**config.mk**
```make
export PLATFORM = ihp-sg13g2
export DESIGN_NAME = simple_bus
export DESIGN_NICKNAME = d
export VERILOG_FILES = /design/src/rtl/simple_bus.sv
export SDC_FILE = /design/constraint.sdc
export NUM_CORES = 1
export LEC_CHECK = 0
export BUFFER_PORTS_ARGS = -buffer_cell sg13g2_buf_2
export CORE_UTILIZATION = 26
export CTS_BUF_LIST = sg13g2_buf_4
export CTS_CLUSTER_DIAMETER = 150
export CTS_CLUSTER_SIZE = 8
export DETAILED_ROUTE_END_ITERATION = 12
export PLACE_DENSITY = 0.88
export REMOVE_ABC_BUFFERS = 1
export SYNTH_ARGS = -nofsm -noshare
export SYNTH_HDL_FRONTEND = slang
export SYNTH_SLANG_ARGS = --single-unit
```
**constraint.sdc**
```tcl
create_clock -name clk_i -period 1.5 [get_ports clk_i]
set_clock_uncertainty 0.05 [all_clocks]
set_input_delay 0.075 -clock clk_i [delete_from_list [all_inputs] [get_ports clk_i]]
set_output_delay 0.075 -clock clk_i [all_outputs]
set_load 0.03 [all_outputs]
```
**src/rtl/simple_bus.sv**
```systemverilog
// simple_bus: N-host to M-device interconnect, one outstanding transaction.
// BUS_RR_ARB_EN: round-robin arbitration instead of fixed lowest-index priority.
module simple_bus #(
  parameter int NrDevices    = 1,
  parameter int NrHosts      = 1,
  parameter int DataWidth    = 32,
  parameter int AddressWidth = 32
) (
  input  logic                                   clk_i,
  input  logic                                   rst_i,
  input  logic [NrHosts-1:0]                     host_req_i,
  output logic [NrHosts-1:0]                     host_gnt_o,
  input  logic [NrHosts-1:0][AddressWidth-1:0]   host_addr_i,
  input  logic [NrHosts-1:0]                     host_we_i,
  input  logic [NrHosts-1:0][DataWidth/8-1:0]    host_be_i,
  input  logic [NrHosts-1:0][DataWidth-1:0]      host_wdata_i,
  output logic [NrHosts-1:0]                     host_rvalid_o,
  output logic [NrHosts-1:0][DataWidth-1:0]      host_rdata_o,
  output logic [NrHosts-1:0]                     host_err_o,
  output logic [NrDevices-1:0]                   device_req_o,
  output logic [NrDevices-1:0][AddressWidth-1:0] device_addr_o,
  output logic [NrDevices-1:0]                   device_we_o,
  output logic [NrDevices-1:0][DataWidth/8-1:0]  device_be_o,
  output logic [NrDevices-1:0][DataWidth-1:0]    device_wdata_o,
  input  logic [NrDevices-1:0]                   device_rvalid_i,
  input  logic [NrDevices-1:0][DataWidth-1:0]    device_rdata_i,
  input  logic [NrDevices-1:0]                   device_err_i,
  input  logic [NrDevices-1:0][AddressWidth-1:0] cfg_device_addr_base,
  input  logic [NrDevices-1:0][AddressWidth-1:0] cfg_device_addr_mask
);

  localparam int HostIdxW = (NrHosts > 1) ? $clog2(NrHosts) : 1;
  localparam int DevIdxW  = (NrDevices > 1) ? $clog2(NrDevices) : 1;

  typedef struct packed {
    logic                vld;
    logic                unmapped;
    logic [HostIdxW-1:0] host;
    logic [DevIdxW-1:0]  dev;
  } rsp_sel_t;

  logic                    w_host_found;
  logic [HostIdxW-1:0]     w_host_sel;
  logic                    w_grant;
  logic                    w_dev_hit;
  logic [DevIdxW-1:0]      w_dev_sel;
  logic [AddressWidth-1:0] w_addr;
  rsp_sel_t                r_rsp;

  assign w_host_found = |host_req_i;
  assign w_grant      = w_host_found & ~rst_i;

`ifdef BUS_RR_ARB_EN
  localparam logic [HostIdxW:0]   HostCnt  = (HostIdxW+1)'(NrHosts);
  localparam logic [HostIdxW-1:0] HostLast = HostIdxW'(NrHosts-1);

  logic [HostIdxW-1:0]    r_rr_ptr;
  logic [2*NrHosts-1:0]   w_req_dbl;
  logic [HostIdxW-1:0]    w_rot_off;
  logic [HostIdxW:0]      w_rot_sum;

  // Rotate requests so the pointer sits at bit 0, then find the first one.
  always_comb begin
    w_req_dbl = {host_req_i, host_req_i} >> r_rr_ptr;
    w_rot_off = '0;
    for (int i = NrHosts-1; i >= 0; i--) begin
      if (w_req_dbl[i]) w_rot_off = HostIdxW'(i);
    end
    w_rot_sum = {1'b0, r_rr_ptr} + {1'b0, w_rot_off};
    if (w_rot_sum >= HostCnt) w_rot_sum = w_rot_sum - HostCnt;
    w_host_sel = w_rot_sum[HostIdxW-1:0];
  end

  always_ff @(posedge clk_i or posedge rst_i) begin
    if (rst_i) begin
      r_rr_ptr <= '0;
    end else if (w_grant) begin
      r_rr_ptr <= (w_host_sel == HostLast) ? '0 : w_host_sel + 1'b1;
    end
  end
`else
  always_comb begin
    w_host_sel = '0;
    for (int i = NrHosts-1; i >= 0; i--) begin
      if (host_req_i[i]) w_host_sel = HostIdxW'(i);
    end
  end
`endif

  assign w_addr = host_addr_i[w_host_sel];

  always_comb begin
    w_dev_hit = 1'b0;
    w_dev_sel = '0;
    for (int d = NrDevices-1; d >= 0; d--) begin
      if ((w_addr & cfg_device_addr_mask[d]) ==
          (cfg_device_addr_base[d] & cfg_device_addr_mask[d])) begin
        w_dev_hit = 1'b1;
        w_dev_sel = DevIdxW'(d);
      end
    end
  end

  always_comb begin
    host_gnt_o = '0;
    if (w_grant) host_gnt_o[w_host_sel] = 1'b1;
  end

  always_comb begin
    device_req_o = '0;
    for (int d = 0; d < NrDevices; d++) begin
      device_addr_o[d]  = w_addr;
      device_we_o[d]    = host_we_i[w_host_sel];
      device_be_o[d]    = host_be_i[w_host_sel];
      device_wdata_o[d] = host_wdata_i[w_host_sel];
    end
    if (w_grant && w_dev_hit) device_req_o[w_dev_sel] = 1'b1;
  end

  always_ff @(posedge clk_i or posedge rst_i) begin
    if (rst_i) begin
      r_rsp <= '0;
    end else begin
      r_rsp.vld      <= w_grant;
      r_rsp.unmapped <= ~w_dev_hit;
      r_rsp.host     <= w_host_sel;
      r_rsp.dev      <= w_dev_sel;
    end
  end

  // Only the registered host sees a response; everyone else reads zero.
  always_comb begin
    host_rvalid_o = '0;
    host_rdata_o  = '0;
    host_err_o    = '0;
    if (r_rsp.vld) begin
      if (r_rsp.unmapped) begin
        host_rvalid_o[r_rsp.host] = 1'b1;
        host_err_o[r_rsp.host]    = 1'b1;
      end else begin
        host_rvalid_o[r_rsp.host] = device_rvalid_i[r_rsp.dev];
        host_rdata_o[r_rsp.host]  = device_rdata_i[r_rsp.dev];
        host_err_o[r_rsp.host]    = device_err_i[r_rsp.dev];
      end
    end
  end

endmodule

```
==> impl_metrics.py, run 1 <==
metrics = {
    "power": {
        "powerDensity_nw_per_um2": 143.6,
        "p_leak_nw": 211.2,
        "ir_drop_uv": 1321,
        "power.total_w": 0.0004412,
    },
    "drt": {
        "viasPerCell": 4.775,
        "ant_nets": 0,
        "wl_per_cell_um": 34.42,
        "drt_iter0_drc": 73,
        "detail_route.first_pass.iterations": 4,
        "metal4_length_um": 80,
        "remaining_drc_errors": 0,
        "routedLengthmetal2_mm": 4.049,
        "vias": 1442,
        "finalWirelength_mm": 10.39,
        "metal3_wirelength_mm": 5.888,
    },
    "global_route": {
        "grt_pass1_vias": 1581,
        "grt.total_usage_pct": 10.00,
        "overflow": 0,
        "grt_pass1_wl_mm": 13.62,
        "grt_max_degree": 9,
        "antenna_found_initial": 0,
    },
    "clock_tree": {
        "cts_resized": 0,
        "cts_buffer_depth": 2,
        "cts_tree": "built",
        "post-cts-setup-buffers": 0,
        "clk_pin_slew_ns": 0.02,
        "cts_sinks": 2,
        "numCtsBuffers": 3,
        "root_buffer": "buf_4",
        "htreeDepth": 1,
        "postCtsHoldBufs": 0,
    },
    "timing": {
        "relSlewSlack_pct": 88.65,
        "final.period_utilization_pct": 81.23,
        "max_freq_ghz": 0.8207,
        "worst_slack_ns": 0.2815,
        "setup_viol": 0,
        "fin_setup_tns_ns": 0,
        "max_slew.worst_pin.slew_ns": 0.2846,
        "hold_viol": 0,
        "rsz0062_at_grt": "no",
        "period_needed_ns": 1.218,
        "maxSlewViolCount": 0,
        "drv_fanout": 0,
    },
    "critical_path": {
        "worstSetupPathType": "flip-flop to primary output",
        "critical_path.startpoint_type": "flip-flop",
        "critPathArrivalTime_ns": 1.09,
        "cp_data_required_time_ns": 1.37,
        "crit_fanout": 8,
        "endpoint_kind": "primary output",
        "cp-startpoint": "r_rsp[3]",
        "crit_end": "host_rdata_o[25]",
    },
    "outcome": {
        "outcome": "finished, final reports clean",
    },
    "floorplanning": {
        "die_w_um": 115.2,
        "die_area_sq_um": 13270,
        "io_pins": 275,
        "fp.dieH_um": 115.2,
        "num_tap_cells": 0,
        "core_area_sq_um": 6024,
        "fp-row-count": 20,
        "start_util_pct": 27.77,
    },
    "hold_path": {
        "hold_start": "rst_i",
        "hp-class": "primary input to flip-flop",
    },
    "logic_synthesis": {
        "syn-cell-area_sq_um": 1673,
        "synth.avg_cell_area_sq_um": 10.02,
        "netlist_instances": 167,
        "yosysUniqueCellTypes": 11,
        "synth_top_area_share_pct": 31.25,
        "synth-seq-area-share_pct": 5.859,
        "yosysWarnings": 1,
        "yosysTopAreaCell": "buf_1",
        "synth_area_leaders": "buf_1 (31%), xor2_1 (28%), and2_1 (17%), a22oi_1 (10%), dfrbpq_1 (5.9%)",
        "ys_ff_latch": 2,
    },
    "layout": {
        "syn2layout_area_growth_pct": 83.62,
        "final_area_sq_um": 3072,
        "largest_register_ffs": 2,
        "reg_top3": "r_rsp: 2 flops",
        "fill_cells": 370,
        "drive_above_1_share_pct": 68.54,
        "fin_nets": 474,
        "n_antenna_cell": 0,
        "final_core_util_pct": 50.99,
        "regMostFlops": "r_rsp",
    },
    "flow_run": {
        "maxCapViolations": 0,
    },
    "place": {
        "dp_hpwl_mm": 9.771,
        "dpl_cell_area_sq_um": 3028,
        "preCtsSetupSlack_ns": 0.4194,
        "gp_congestion": 0.6553,
        "port_buffers": 200,
    },
}
## final cells by class
cell class / instances / area, sq um / area share (%)
sequential: 2 / 97.98 / 3.190
timing repair buffer: 204 / 1878 / 61.13
multi-input combinational: 90 / 1036 / 33.73
inverter: 3 / 16.33 / 0.5316
clock buffer: 3 / 43.55 / 1.418
## power by group
part,internal [W],total [W],switching [W]
clock,0.0000723,0.0000921,0.0000197
sequential,0.0000697,0.0000703,0.000000585
combinational,0.000153,0.000279,0.000126
total,0.000295,0.000441,0.000146
## worst max-delay path, cell delays in order (launching register included)
cell and delay (ns):
dfrbpq_1 0.19, nor2b_1 0.28, buf_8 0.16, buf_2 0.11, and2_1 0.10, buf_2 0.11
## worst min path at each step
stage / end / slack, ns / cells after the start
floorplan: device_addr_o[0] / 0.10 / 0
global placement: device_be_o[3] / 0.10 / 0
detailed placement: device_be_o[3] / 0.10 / 0
CTS: r_rsp[3] / 0.02 / 2
global route: r_rsp[3] / 0.03 / 2
finish: r_rsp[3] / 0.03 / 2
## synth_stat cells (all sizes together)
| master | n |
|---|---|
| buf | 72 |
| o21ai | 2 |
| nand4 | 4 |
| a22oi | 16 |
| dfrbpq | 2 |
| nor2b | 3 |
| and2 | 32 |
| inv | 3 |
| xor2 | 32 |
| or4 | 1 |
## layout by cell type, fill, tap and decap left out
cell type,n
buf_2,201
and2_1,32
xor2_1,32
a22oi_1,16
nand4_1,4
inv_1,3
buf_4,3
nor2b_1,2
o21ai_1,2
buf_8,2
dfrbpq_1,2
or4_1,1
nor2b_2,1
buf_1,1
## metal layers
metal / vias up / part of all wire [%] / track usage (%)
Metal5: - / 3.6 / 1.409
Metal1: 743 / - / -
Metal2: 661 / 39 / 17.25
Metal4: 8 / 0.77 / 0.03520
Metal3: 30 / 57 / 20.49
## per-stage QoR
stage	hold WS, ns	std cells
6_report	0.02830	302
3_5_place_dp	0.1002	299
3_3_place_gp	0.1002	299
2_1_floorplan	0.1000	95
5_1_grt	0.03147	302
4_1_cts	0.02163	302
## logic make-up (layout without fill, tap and decap cells)
logic type	after synthesis	count (layout)	synth area share, %
AOI/OAI and AO/OA	18	18	11.46
xor gates and xnor gates	32	32	27.78
buffers and inverters	75	210	32.22
DFF	2	2	5.859
and+or+nand+nor	40	40	22.68
Power figures use the tool's default switching activity.
==> inputs of run 2 (changes only) <==
--- a/config.mk
+++ b/config.mk
@@ -6,12 +6,12 @@
 export NUM_CORES = 1
 export LEC_CHECK = 0
 export BUFFER_PORTS_ARGS = -buffer_cell sg13g2_buf_2
-export CORE_UTILIZATION = 26
+export CORE_UTILIZATION = 24
 export CTS_BUF_LIST = sg13g2_buf_4
 export CTS_CLUSTER_DIAMETER = 150
 export CTS_CLUSTER_SIZE = 8
 export DETAILED_ROUTE_END_ITERATION = 12
-export PLACE_DENSITY = 0.88
+export PLACE_DENSITY = 0.82
 export REMOVE_ABC_BUFFERS = 1
 export SYNTH_ARGS = -nofsm -noshare
 export SYNTH_HDL_FRONTEND = slang
==> constraint.sdc (replaced) <==
create_clock -name clk_i -period 1.2 [get_ports clk_i]
set_clock_uncertainty 0.05 [all_clocks]
set_input_delay 0.06 -clock clk_i [delete_from_list [all_inputs] [get_ports clk_i]]
set_output_delay 0.06 -clock clk_i [all_outputs]
set_load 0.03 [all_outputs]
==> impl_metrics.py, run 2 (synthesized netlist as in run 1, its figures left out) <==
metrics = {
    "drt": {
        "viasPerCell": 4.728,
        "detail_route.first_pass.iterations": 4,
        "finalWirelength_mm": 10.04,
        "vias": 1442,
        "drt_iter0_drc": 61,
        "remaining_drc_errors": 0,
        "ant_nets": 0,
        "wl_per_cell_um": 32.90,
    },
    "place": {
        "gp_congestion": 0.6828,
        "dp_hpwl_mm": 9.366,
        "port_buffers": 200,
    },
    "critical_path": {
        "critical_path.startpoint_type": "flip-flop",
        "critPathArrivalTime_ns": 1.01,
        "crit_fanout": 8,
        "worstSetupPathType": "flip-flop to primary output",
        "cp_data_required_time_ns": 1.09,
        "endpoint_kind": "primary output",
    },
    "global_route": {
        "overflow": 0,
        "grt_pass1_wl_mm": 12.91,
        "grt.total_usage_pct": 9.117,
        "antenna_found_initial": 0,
        "grt_max_degree": 9,
        "grt_pass1_vias": 1588,
    },
    "power": {
        "p_comb_share_pct": 63.1,
        "power.total_w": 0.0005566,
        "internal-power_w": 0.0003703,
        "sw_frac_of_total_pct": 33.44,
        "p_leak_nw": 244.4,
        "powerDensity_nw_per_um2": 181.4,
        "ir_drop_uv": 1154,
        "clkPwrFrac_pct": 21.1,
        "p_seq_share_pct": 15.8,
        "power.net_switching_w": 0.0001861,
    },
    "layout": {
        "fill_cells": 425,
        "layout_commonest_cell": "buf_2",
        "n_antenna_cell": 0,
        "drive_above_1_share_pct": 66.89,
        "regMostFlops": "r_rsp",
        "syn2layout_area_growth_pct": 83.41,
        "fin_nets": 477,
        "layout_common_cells": "buf_2 (200), and2_1 (32), xor2_1 (32)",
        "largest_register_ffs": 2,
        "reg_top3": "r_rsp: 2 flops",
    },
    "timing": {
        "period_needed_ns": 1.118,
        "hold_viol": 0,
        "max_freq_ghz": 0.8945,
        "setup_viol": 0,
        "relSlewSlack_pct": 94.91,
        "fin_setup_tns_ns": 0,
        "maxSlewViolCount": 0,
        "final.period_utilization_pct": 93.17,
        "drv_fanout": 0,
        "rsz0062_at_grt": "no",
        "max_slew.worst_pin.slew_ns": 0.1276,
    },
    "hold_path": {
        "hold_depth": 2,
        "hp-class": "primary input to flip-flop",
        "whs_endpoint": "r_rsp[3]",
        "hold_start": "host_req_i",
    },
    "floorplanning": {
        "io_pins": 275,
        "die_area_sq_um": 14040,
        "num_tap_cells": 0,
        "fp-row-count": 21,
        "start_util_pct": 25.38,
        "fp.dieH_um": 118.5,
        "core_area_sq_um": 6592,
        "die_w_um": 118.5,
    },
    "clock_tree": {
        "post-cts-setup-buffers": 0,
        "clk_pin_slew_ns": 0.02,
        "cts_sinks": 2,
        "root_buffer": "buf_4",
        "numCtsBuffers": 3,
        "cts_buffer_depth": 2,
        "cts_tree": "built",
        "htreeDepth": 1,
    },
    "flow_run": {
        "maxCapViolations": 0,
    },
    "outcome": {
        "outcome": "finished, final reports clean",
    },
}
==> run 2: per-stage QoR <==
step	setup slack [ns]	utilization (%)	instances	hold WS, ns	cell area, sq um
after floorplan	0.06257	-	95	0.07000	1150
after global placement	0.1642	45.64	301	0.07029	3008
after detailed placement	0.1656	45.64	301	0.07029	3008
after CTS	0.07381	46.55	305	0.03409	3068
after global routing	0.001653	46.55	305	0.03035	3068
final	0.08200	46.55	305	0.03459	3068
==> run 2: layer usage <==
metal	vias up	wire, um	share of wire, %	GRT usage (%)
Metal4	18	179	1.8	0.2371
Metal2	630	3664	37	15.62
Metal3	44	5603	56	17.80
Metal5	-	588	5.9	2.132
Metal1	750	-	-	-
==> run 2: power by group through the flow <==
stage               clock network (W)   logic, W  registers, W
finish                       0.000118   0.000351     0.0000879
global route                 0.000125   0.000376     0.0000880
CTS                          0.000120   0.000351     0.0000879
detailed placement                  0   0.000349     0.0000885
global placement                    0   0.000343     0.0000884
floorplan                           0  0.0000811     0.0000882
==> run 2: critical path, cell delays in order, from the launching register on <==
cell      delay [ns]
dfrbpq_1        0.19
nor2b_1         0.13
buf_1           0.15
buf_1           0.15
and2_1          0.11
buf_2           0.12
==> run 2: cell type report <==
type / instances / area (sq um) / area share [%]
timing repair buffer: 207 / 1874 / 61.09
multi-input combinational: 90 / 1036 / 33.77
sequential: 2 / 97.98 / 3.193
clock buffer: 3 / 43.55 / 1.419
inverter: 3 / 16.33 / 0.5322
==> run 2: worst max path at each step <==
| stage | end | start | cells after the start |
|---|---|---|---|
| CTS | host_rdata_o[11] | r_rsp[3] | 5 |
| detailed placement | device_req_o | cfg_device_addr_base[24] | 7 |
| floorplan | host_rdata_o[0] | r_rsp[3] | 2 |
| global placement | device_req_o | cfg_device_addr_base[25] | 7 |
| global route | host_rdata_o[18] | r_rsp[3] | 5 |
| finish | host_rdata_o[21] | r_rsp[3] | 5 |
==> run 2: timing repair <==
item                                   CTS  global route
resized for setup                        0             0
hold buffers                             1             0
endpoints found under the hold margin    1             0
